`config.mk`:
```
export PLATFORM = ihp-sg13g2
export DESIGN_NAME = ungrouper
export DESIGN_NICKNAME = d
export VERILOG_FILES = /design/src/rtl/ungrouper.sv
export SDC_FILE = /design/constraint.sdc
export NUM_CORES = 1
export LEC_CHECK = 0
export ABC_AREA = 1
export BUFFER_PORTS_ARGS = -buffer_cell sg13g2_buf_1
export CAP_MARGIN = 10
export CORE_MARGIN = 30
export CORE_UTILIZATION = 50
export DETAILED_ROUTE_END_ITERATION = 12
export GPL_ROUTABILITY_DRIVEN = 0
export PLACE_DENSITY = 0.72
export SETUP_SLACK_MARGIN = 0.15
export SLEW_MARGIN = 30
export SYNTH_ARGS = -nofsm -noshare
export SYNTH_HDL_FRONTEND = slang
export SYNTH_SLANG_ARGS = --single-unit
```
`constraint.sdc`:
```
create_clock -name clk -period 5.8 [get_ports clk]
set_clock_uncertainty 0.1 [all_clocks]
set_input_delay 0.29 -clock clk [delete_from_list [all_inputs] [get_ports clk]]
set_output_delay 0.29 -clock clk [all_outputs]
set_load 0.005 [all_outputs]
```
`src/rtl/ungrouper.sv`:
```
`timescale 1ns/1ps
// ungrouper
//   Serializes a BYTES-wide word into a stream of bytes for a UART
//   transmitter, most significant byte first. A one-word buffer (pend)
//   allows the next word to be loaded while the current one is sent.
//
// Ports
//   clk       sole clock, rising edge
//   rst       asynchronous active-high reset
//   data_in   word to serialize (W = 8*BYTES bits)
//   w_en      one-cycle load strobe for data_in
//   ready     word buffer empty; a w_en will be accepted
//   data_out  byte presented to the transmitter
//   tx_start  one-cycle send request for data_out
//   tx_busy   transmitter is shifting a byte
//   busy      serialization in progress
//   done      one-cycle pulse after the last byte of a word
//   overrun   sticky: w_en arrived while ready was low
module ungrouper #(
  parameter int BYTES = 16
) (
  input  logic               clk,
  input  logic               rst,
  input  logic [8*BYTES-1:0] data_in,
  input  logic               w_en,
  output logic               ready,
  output logic [7:0]         data_out,
  output logic               tx_start,
  input  logic               tx_busy,
  output logic               busy,
  output logic               done,
  output logic               overrun
);

  localparam int W  = 8 * BYTES;
  localparam int CW = (BYTES > 1) ? $clog2(BYTES) : 1;
  localparam logic [CW-1:0] LAST = CW'(BYTES - 1);

  typedef enum logic [1:0] {IDLE, START, WAIT_HI, WAIT_LO} state_t;

  state_t        state;
  logic [W-1:0]  pend;
  logic          pend_valid;
  logic [W-1:0]  sh;
  logic [W-1:0]  sh_next;
  logic [CW-1:0] cnt;
  logic          accept;
  logic          take;

  assign accept  = w_en & ready;
  // The done cycle is itself not allowed to launch the pending word, so a
  // prefetched word always sees done, one IDLE transfer cycle, then tx_start.
  assign take    = (state == IDLE) & pend_valid & ~done;
  assign sh_next = sh << 8;

  // Word buffer. ready mirrors !pend_valid as a register.
  always_ff @(posedge clk or posedge rst) begin
    if (rst) begin
      pend       <= '0;
      pend_valid <= 1'b0;
      ready      <= 1'b1;
      overrun    <= 1'b0;
    end else begin
      if (accept) begin
        pend       <= data_in;
        pend_valid <= 1'b1;
        ready      <= 1'b0;
      end else if (take) begin
        pend_valid <= 1'b0;
        ready      <= 1'b1;
      end
      if (w_en && !ready)
        overrun <= 1'b1;
    end
  end

  // Serializer FSM; data_out/tx_start are loaded on entry to START so they
  // are valid in the START cycle and data_out holds until the next START.
  always_ff @(posedge clk or posedge rst) begin
    if (rst) begin
      state    <= IDLE;
      sh       <= '0;
      cnt      <= '0;
      data_out <= 8'h00;
      tx_start <= 1'b0;
      done     <= 1'b0;
      busy     <= 1'b0;
    end else begin
      tx_start <= 1'b0;
      done     <= 1'b0;
      case (state)
        IDLE: begin
          if (take) begin
            sh       <= pend;
            cnt      <= '0;
            data_out <= pend[W-1 -: 8];
            tx_start <= 1'b1;
            busy     <= 1'b1;
            state    <= START;
          end
        end
        START: state <= WAIT_HI;
        WAIT_HI: begin
          if (tx_busy)
            state <= WAIT_LO;
        end
        WAIT_LO: begin
          if (!tx_busy) begin
            if (cnt == LAST) begin
              done  <= 1'b1;
              busy  <= 1'b0;
              state <= IDLE;
            end else begin
              sh       <= sh_next;
              cnt      <= cnt + CW'(1);
              data_out <= sh_next[W-1 -: 8];
              tx_start <= 1'b1;
              state    <= START;
            end
          end
        end
        default: state <= IDLE;
      endcase
    end
  end

endmodule

```
==> impl_metrics.ini, run 1 <==
[run_status]
outcome = completed

[critical_path]
critical_path_class = reg -> reg
crit_required_ns = 5.88
r2r_slack_ns = 3.52
worst_setup_sp_type = flip-flop
maximum_fanout_count_along_the_critical_path = 8
kind_of_end_point_of_the_critical_path = flip-flop
worstPathArrival_ns = 2.36

[sta]
finalSetupTns_ns = 0
timing.final.crit_share_pct = 39.3
timing_worst_slew_pin_value_ns = 0.391
max_slew_margin_pct = 84.4
setup_viol_count_final = 0
finalHoldViolations = 0
timing.final.crit_period_ns = 2.28
maxSlewViolCount = 0
rsz0062_at_grt = no
clock.fmax_mhz = 439
fanout_violations = 0

[logic_synthesis]
netlist_area_um2 = 22100
yosys.cell_count.top_type = sg13g2_nand2_1
post_synth_main_area_contributors = sg13g2_dfrbpq_1 (59%), sg13g2_mux2_1 (20%), sg13g2_nand2_1 (8.8%)
synth_commonest_cells = sg13g2_nand2_1 (269), sg13g2_dfrbpq_1 (268), sg13g2_mux2_1 (248)
yosysTopAreaCell = sg13g2_dfrbpq_1
synth_cells = 1031
yosys_register_bits = 268
synth.lib_cells_used.distinct = 23
syn-num-nets = 1163
ys_seq_area_share_pct = 59.5
synth_top_flop_cell = sg13g2_dfrbpq_1
post_synth.cell_area_avg_um2 = 21.4
synth.top_cell.area_share_pct = 59.5
synth-warning-count = 1

[finish]
num_antenna_cells = 0
layout_stage_area_growth_over_the_synthesis_result_pct = 14.5
seqCellArea_um2 = 13100
final_core_area_utilization_pct = 57.9
num-nets-final = 1421
area_of_combinational_cells_with_multiple_inputs_um2 = 7940
n_fill_cell = 2141
drive_gt1_share_pct = 4.79

[cts]
clkLatencyLatePin_ns = 0.30
cts_made_buffers = 43
post_cts_resized = 0
cts_tree = built
holdBufCountCts = 0
count_of_clock_tree_sinks = 268
htree_num_levels = 3
root_buffer = sg13g2_buf_8
postCtsSetupBuffers = 0
cts_max_path_buffers = 3
clkSlewWorstSetupHoldPaths_ns = 0.03

[die]
floorplan.tapcells = 0
floorplan.die.width_um = 270
effective_utilization_at_floorplan_pct = 50.6
io_pins = 145
design.core.area_um2 = 43600
fp-row-count = 55
chipHeight_um = 270
die_footprint_um2 = 73000

[global_routing]
grt_start_max_net_pins = 9
overflow = 0
via_count_of_the_first_global_routing_pass = 8577
globalRouteTotalUtil_pct = 6.96
global_route_wire_length_before_repair_um = 60100
grt_antenna_before_repair = 0

[power]
power_leakage_uw = 1.34
seq_power_share_pct = 52.3
total_switching_power_uw = 1830
p_sw_share_pct = 23.6
power_per_cell_area_nw_per_um2 = 308
pwr-share-comb_pct = 26.4
clockPowerShare_pct = 21.3
vdd_ir_drop_max_uv = 5200
p_int_uw = 5950

[detailed_routing]
vias = 7934
detail_route.wirelength.metal2_um = 21200
count_of_nets_left_with_antenna_violations_after_detail_routing = 0
drc = 0
route.detailed.vias_per_inst = 6.13
routed_length_on_metal3_um = 17200
wl_per_cell_um = 29.9
detailedRoute.firstIterationViolations = 282
detailedRoute.firstPassIterationCount = 4
total_wirelength_um = 38700
wl_metal4_um = 356

[placement]
dp_hpwl_um = 29800
port-buffer-count = 144

[flow_run]
max_cap_viol_count = 0

[min_path]
worstHoldPathType = in -> reg
## critical path, cell delays in order, from the launching register on
cell and delay (ns):
sg13g2_dfrbpq_1 0.25, sg13g2_nand2_2 0.10, sg13g2_buf_1 0.19, sg13g2_buf_1 0.24, sg13g2_buf_1 0.24, sg13g2_buf_1 0.24, sg13g2_buf_1 0.22, sg13g2_buf_1 0.25
sg13g2_mux2_1 0.22, sg13g2_nand3_1 0.05, sg13g2_nand2_1 0.06
## metal layers
metal   GRT usage (%)  up-vias  part of all wire [%]
Metal3           11.1       73                    44
Metal4              0        2                  0.92
Metal2           17.3     3608                    55
Metal1              -     4251                     -
Metal5              0        -                 0.018
## per-stage QoR
| step | setup WS [ns] | hold slack (ns) | cell area [um^2] | total power (uW) | instances |
|---|---|---|---|---|---|
| floorplan | 0.677 | 0.164 | 22100 | 5820 | 1031 |
| global placement | 3.60 | 0.172 | 23200 | 6100 | 1244 |
| detailed placement | 3.51 | 0.175 | 23200 | 6140 | 1244 |
| CTS | 3.50 | 0.000859 | 25300 | 7820 | 1294 |
| global route | 3.35 | 0.00794 | 25300 | 8160 | 1294 |
| finish | 3.52 | 0.0330 | 25300 | 7780 | 1294 |
## registers in the layout (all words and copies together), names as in the netlist
register	count
busy	1
pend_valid	1
sh	120
done	1
tx_start	1
state	2
cnt	4
pend	128
overrun	1
ready	1
data_out	8
## final cells by class
cell class              instances  share of cell area [%]
repair buffers                287                    8.24
inverters                      11                   0.294
multi-input cells             678                    31.4
clock buffers                  49                    8.02
flip-flops and latches        268                    52.0
clock inverters                 1                  0.0431
## cell families (layout without fill, tap and decap cells)
logic type      after synthesis  after routing  share of synthesized area (%)
flops                       268            268                           59.5
compound gates                7              7                          0.329
simple gates                423            423                           15.3
buf+inv                      85            348                           4.53
mux                         248            248                           20.4
## worst paths after layout
check / start / to / cells past startpoint
max: state[1] / sh[75] / 10
min: tx_busy / done / 2
max reg2reg: state[1] / sh[75] / 10
min reg2reg: data_out[1] / data_out[1] / 2
max in group asynchronous: rst / pend[57] / 7
min in group asynchronous: rst / pend[69] / 2
## layout by cell type, fill, tap and decap left out
cell	n
sg13g2_buf_1	287
sg13g2_nand2_1	269
sg13g2_dfrbpq_1	268
sg13g2_mux2_1	248
sg13g2_nand3_1	126
sg13g2_buf_16	40
sg13g2_inv_1	9
sg13g2_buf_8	9
sg13g2_nand4_1	8
sg13g2_nand2_2	7
sg13g2_nor2_1	7
sg13g2_o21ai_1	3
sg13g2_nand2b_1	2
sg13g2_a21oi_1	2
sg13g2_nor3_1	2
sg13g2_nor2b_2	1
sg13g2_inv_2	1
sg13g2_inv_8	1
sg13g2_nor2_2	1
sg13g2_a21oi_2	1
sg13g2_a21o_1	1
sg13g2_inv_4	1
## power groups by stage
stage / Combinational (uW) / Clock (uW) / Sequential [uW]
global route: 2270 / 1730 / 4150
global placement: 2000 / 0 / 4090
finish: 2050 / 1660 / 4070
CTS: 2060 / 1670 / 4090
detailed placement: 2040 / 0 / 4100
floorplan: 1810 / 0 / 4010
(Power assumes the default switching activity.)
==> run 2, diff against run 1 <==
- PLACE_DENSITY: 0.72 -> 0.75
- clock period: 5.8 -> 2 ns (I/O delays scaled with it)
==> run 2 against run 1 <==
  * Non-clock buffer count increased by 146
  * Core utilization is 5.2 points higher
  * Worst hold slack gained 0.085 ns
  * Combinational power rose to 3.0 times the previous value
  * Register-to-register slack lost 3.2 ns
  * Critical endpoint is now sh[68]
  * Largest cell class unchanged
  * Sequential share of layout area shrank 4.3 points
  * Highest routed layer is now Metal4
==> impl_metrics.ini, run 2 (synthesis gave the netlist of run 1 again) <==
[cts]
cts_made_buffers = 43
cts_tree = built
holdBufCountCts = 130
clkSlewWorstSetupHoldPaths_ns = 0.03
post_cts_resized = 0
htree_num_levels = 3
postCtsSetupBuffers = 0
root_buffer = sg13g2_buf_8
clkLatencyLatePin_ns = 0.30
count_of_clock_tree_sinks = 268
cts_max_path_buffers = 3

[die]
chipHeight_um = 270
fp-row-count = 55
floorplan.tapcells = 0
effective_utilization_at_floorplan_pct = 50.6
design.core.area_um2 = 43600
io_pins = 145
floorplan.die.width_um = 270
die_footprint_um2 = 73000

[detailed_routing]
route.detailed.vias_per_inst = 5.93
wl_metal4_um = 755
detailedRoute.firstIterationViolations = 468
detail_route.wirelength.metal2_um = 23000
routed_length_on_metal3_um = 18400
total_wirelength_um = 42100
drc = 0
detailedRoute.firstPassIterationCount = 4
vias = 8534
wl_per_cell_um = 29.3
count_of_nets_left_with_antenna_violations_after_detail_routing = 0

[global_routing]
globalRouteTotalUtil_pct = 7.67
via_count_of_the_first_global_routing_pass = 9379
overflow = 0
grt_antenna_before_repair = 0
global_route_wire_length_before_repair_um = 65700
grt_start_max_net_pins = 9

[power]
power_leakage_uw = 1.25
vdd_ir_drop_max_uv = 18600
power_per_cell_area_nw_per_um2 = 829

[sta]
timing_worst_slew_pin_value_ns = 0.373
finalSetupTns_ns = 0
timing.final.ws_setup_ns = 0.367
maxSlewViolCount = 0
rsz0062_at_grt = no
fanout_violations = 0
timing.final.crit_period_ns = 1.63
setup_viol_count_final = 0
timing.final.crit_share_pct = 81.6
max_slew_margin_pct = 85.1
finalHoldViolations = 0
fin_worst_hold_slack_ns = 0.118
clock.fmax_mhz = 613

[critical_path]
worstPathArrival_ns = 1.71
kind_of_end_point_of_the_critical_path = flip-flop
r2r_slack_ns = 0.37
crit_required_ns = 2.08
maximum_fanout_count_along_the_critical_path = 8
critical_path_class = reg -> reg
worst_setup_sp_type = flip-flop

[finish]
largestRegisters = pend: 128 flops, sh: 120 flops, data_out: 8 flops
num_antenna_cells = 0
drive_gt1_share_pct = 5.21
fin_area_um2 = 27500
num-nets-final = 1567
layout_stage_area_growth_over_the_synthesis_result_pct = 24.8
top_library_cells_by_usage_in_the_layout_fill_and_taps_aside = sg13g2_buf_1 (291), sg13g2_nand2_1 (269), sg13g2_dfrbpq_1 (268)
final_common_cell = sg13g2_buf_1
flip_flop_count_of_the_largest_register_all_copies_and_words_added = 128
regMostFlops = pend
n_fill_cell = 1954

[placement]
dp_hpwl_um = 30500
dp_slack_ns = 0.405
post_dp_cell_area_um2 = 23400
port-buffer-count = 144

[run_status]
outcome = completed

[min_path]
worstHoldPathType = in -> async

[flow_run]
max_cap_viol_count = 0
run 2: layout make-up:
type | instances | area (um^2) | share of cell area, %
inverter | 11 | 79.8 | 0.290
timing repair buffer | 433 | 4360 | 15.8
multi-input combinational | 678 | 7940 | 28.8
sequential | 268 | 13100 | 47.7
clock inverter | 1 | 10.9 | 0.0395
clock buffer | 49 | 2030 | 7.36
run 2: report_power, final:
part | switching [uW] | internal, uW | total (uW)
logic | 2890 | 3310 | 6190
clock network | 1570 | 3230 | 4800
registers | 956 | 10900 | 11900
total | 5410 | 17400 | 22800
run 2: metrics by stage:
step / instances / util [%] / power (uW)
6_report: 1440 / 63.2 / 22800
5_1_grt: 1440 / 63.2 / 24000
4_1_cts: 1440 / 63.2 / 22900
3_5_place_dp: 1260 / 53.6 / 17900
3_3_place_gp: 1259 / 53.6 / 17700
2_1_floorplan: 1031 / - / 16800
run 2: worst max-delay path, stage by stage, from the launching register on:
cell	delay [ns]
sg13g2_dfrbpq_1	0.27
sg13g2_nand2_2	0.18
sg13g2_inv_2	0.07
sg13g2_nand2_2	0.07
sg13g2_nand2_2	0.07
sg13g2_nand2_2	0.17
sg13g2_buf_2	0.16
sg13g2_buf_2	0.12
sg13g2_buf_1	0.15
sg13g2_nand2_1	0.06
sg13g2_nand2_1	0.08
run 2: worst paths after layout:
| check | start | depth (start not counted) | endpoint |
|---|---|---|---|
| min | rst | 3 | sh[7] |
| max reg2reg | state[1] | 10 | sh[68] |
| min in group clk | data_out[0] | 2 | data_out[0] |
| max | state[1] | 10 | sh[68] |
| max in group asynchronous | rst | 5 | pend[112] |
| min reg2reg | data_out[0] | 2 | data_out[0] |
run 2: routing by layer:
metal | track usage [%] | vias to the layer above | share of wire, %
Metal2 | 19.4 | 3888 | 55
Metal3 | 12.0 | 101 | 44
Metal5 | 0 | - | 0
Metal4 | 0.0828 | 0 | 1.8
Metal1 | - | 4545 | -
==> run 3, diff against run 2 <==
- PLACE_DENSITY: 0.75 -> 0.72
- clock period: 2 -> 1.6 ns (I/O delays scaled with it)
==> run 3 against run 2 <==
  * Global-route usage down 0.20 points
  * Combinational power up 32%
  * Register-to-register slack worse by 0.14 ns
  * Cell count up 1.4%
  * Highest routed layer unchanged
  * Core utilization up 0.87 points
  * Wire length down 1.8%
  * Largest power group unchanged
  * Sequential cell count unchanged
==> impl_metrics.ini, run 3 (synthesis gave the netlist of run 1 again) <==
[global_routing]
grt_start_max_net_pins = 9
grt_antenna_before_repair = 0
globalRoutemetal4Util_pct = 0
global_route_wire_length_before_repair_um = 64300
overflow = 0
globalRouteTotalUtil_pct = 7.47
gr-usage-metal2_pct = 18.7
globalRoutemetal3Util_pct = 11.9
grt_most_used_layer = Metal2
via_count_of_the_first_global_routing_pass = 9310

[die]
fp-row-count = 55
design.core.area_um2 = 43600
io_pins = 145
effective_utilization_at_floorplan_pct = 50.6
floorplan.die.width_um = 270
floorplan.tapcells = 0
chipHeight_um = 270
die_footprint_um2 = 73000

[cts]
htree_num_levels = 3
root_buffer = sg13g2_buf_8
clkLatencyLatePin_ns = 0.30
cts_made_buffers = 43
cts_max_path_buffers = 3
count_of_clock_tree_sinks = 268
cts_tree = built
clkSlewWorstSetupHoldPaths_ns = 0.03

[finish]
largestRegisters = pend: 128 flops, sh: 120 flops, data_out: 8 flops
final_common_cell = sg13g2_nand2_1
layout_stage_area_growth_over_the_synthesis_result_pct = 26.5
top_library_cells_by_usage_in_the_layout_fill_and_taps_aside = sg13g2_nand2_1 (269), sg13g2_dfrbpq_1 (267), sg13g2_buf_1 (260)
regMostFlops = pend
drive_gt1_share_pct = 8.63
num_antenna_cells = 0
flip_flop_count_of_the_largest_register_all_copies_and_words_added = 128
num-nets-final = 1587
n_fill_cell = 1974

[detailed_routing]
vias = 8534
total_wirelength_um = 41400
wl_per_cell_um = 28.3
detailedRoute.firstPassIterationCount = 4
route.detailed.vias_per_inst = 5.85
count_of_nets_left_with_antenna_violations_after_detail_routing = 0
detailedRoute.firstIterationViolations = 372
drc = 0

[sta]
rsz0062_at_grt = yes
timing_worst_slew_pin_value_ns = 0.234
timing.final.crit_share_pct = 85.9
maxSlewViolCount = 0
fanout_violations = 0
finalSetupTns_ns = 0
clock.fmax_mhz = 728
timing.final.crit_period_ns = 1.37
timing.final.ws_setup_ns = 0.226
setup_viol_count_final = 0
max_slew_margin_pct = 90.7
finalHoldViolations = 0

[placement]
dp_hpwl_um = 30600
port-buffer-count = 144
dp_slack_ns = 0.0654

[flow_run]
max_cap_viol_count = 0

[critical_path]
maximum_fanout_count_along_the_critical_path = 8
worstPathArrival_ns = 1.46
worst_setup_sp_type = flip-flop
crit_required_ns = 1.68
critical_path_class = reg -> reg
kind_of_end_point_of_the_critical_path = flip-flop

[power]
power_leakage_uw = 1.23
vdd_ir_drop_max_uv = 31900
power_per_cell_area_nw_per_um2 = 1040

[run_status]
outcome = completed

[min_path]
worstHoldPathType = reg -> reg
## run 3: changes by cell type in the layout (fill, tap and decap cells not counted)
cell                  change
sg13g2_dfrbpq_2           +1
sg13g2_buf_2             +39
sg13g2_buf_8              +7
sg13g2_buf_4              +4
sg13g2_dfrbpq_1           -1
sg13g2_inv_4              -1
sg13g2_dlygate4sd3_1      +1
sg13g2_inv_8              +1
sg13g2_buf_1             -31
## run 3: repair_timing
item / 4_1_cts / 5_1_grt
setup endpoints to repair: 67 / 98
pin swaps: 1 / 1
resized for setup: 7 / 29
endpoints found under the hold margin: 132 / 2
setup buffers: 2 / 2
hold buffers: 130 / 1
## run 3: final timing paths
check                           startpoint       end  slack (ns)  depth (start not counted)
worst min register to register     overrun   overrun        0.18                          1
worst min-delay path               overrun   overrun        0.18                          1
worst max register to register    state[1]    sh[56]        0.23                          8
min in group asynchronous              rst  pend[21]        0.39                          4
worst max-delay path              state[1]    sh[56]        0.23                          8
max in group asynchronous              rst  pend[80]        0.50                          6
## run 3: worst max-delay path, stage by stage (launching register included)
cell,delay (ns)
sg13g2_dfrbpq_2,0.22
sg13g2_nand2_2,0.07
sg13g2_buf_1,0.13
sg13g2_buf_2,0.16
sg13g2_buf_2,0.14
sg13g2_buf_2,0.14
sg13g2_mux2_1,0.18
sg13g2_nand3_1,0.05
sg13g2_nand2_1,0.06
## run 3: power breakdown
group | internal [uW] | switching, uW
registers | 13600 | 1150
clock network | 4030 | 1970
logic | 4480 | 3670
total | 22100 | 6790
## run 3: final cells by class
class	count	area, um^2	share of cell area (%)
Clock inverter	1	10.9	0.0390
Sequential cell	268	13100	47.0
Clock buffer	49	2030	7.26
Inverter	11	87.1	0.312
Multi-Input combinational cell	678	7940	28.4
Timing Repair Buffer	453	4730	16.9
## run 3: metrics by stage
| stage | power (uW) | cell area, um^2 | util (%) | instances | hold slack [ns] |
|---|---|---|---|---|---|
| CTS | 28900 | 27800 | 63.8 | 1457 | 0.00563 |
| finish | 28900 | 27900 | 64.0 | 1460 | 0.183 |
| global route | 30300 | 27900 | 64.0 | 1460 | 0.174 |
| global placement | 22400 | 23600 | 54.2 | 1275 | 0.115 |
| floorplan | 20900 | 22100 | - | 1031 | 0.0359 |
| detailed placement | 22600 | 23600 | 54.2 | 1275 | 0.116 |
## run 3: layer usage
layer | routed length, um | part of all wire (%)
Metal4 | 363 | 0.88
Metal2 | 22700 | 55
Metal3 | 18300 | 44
Metal5 | 0 | 0
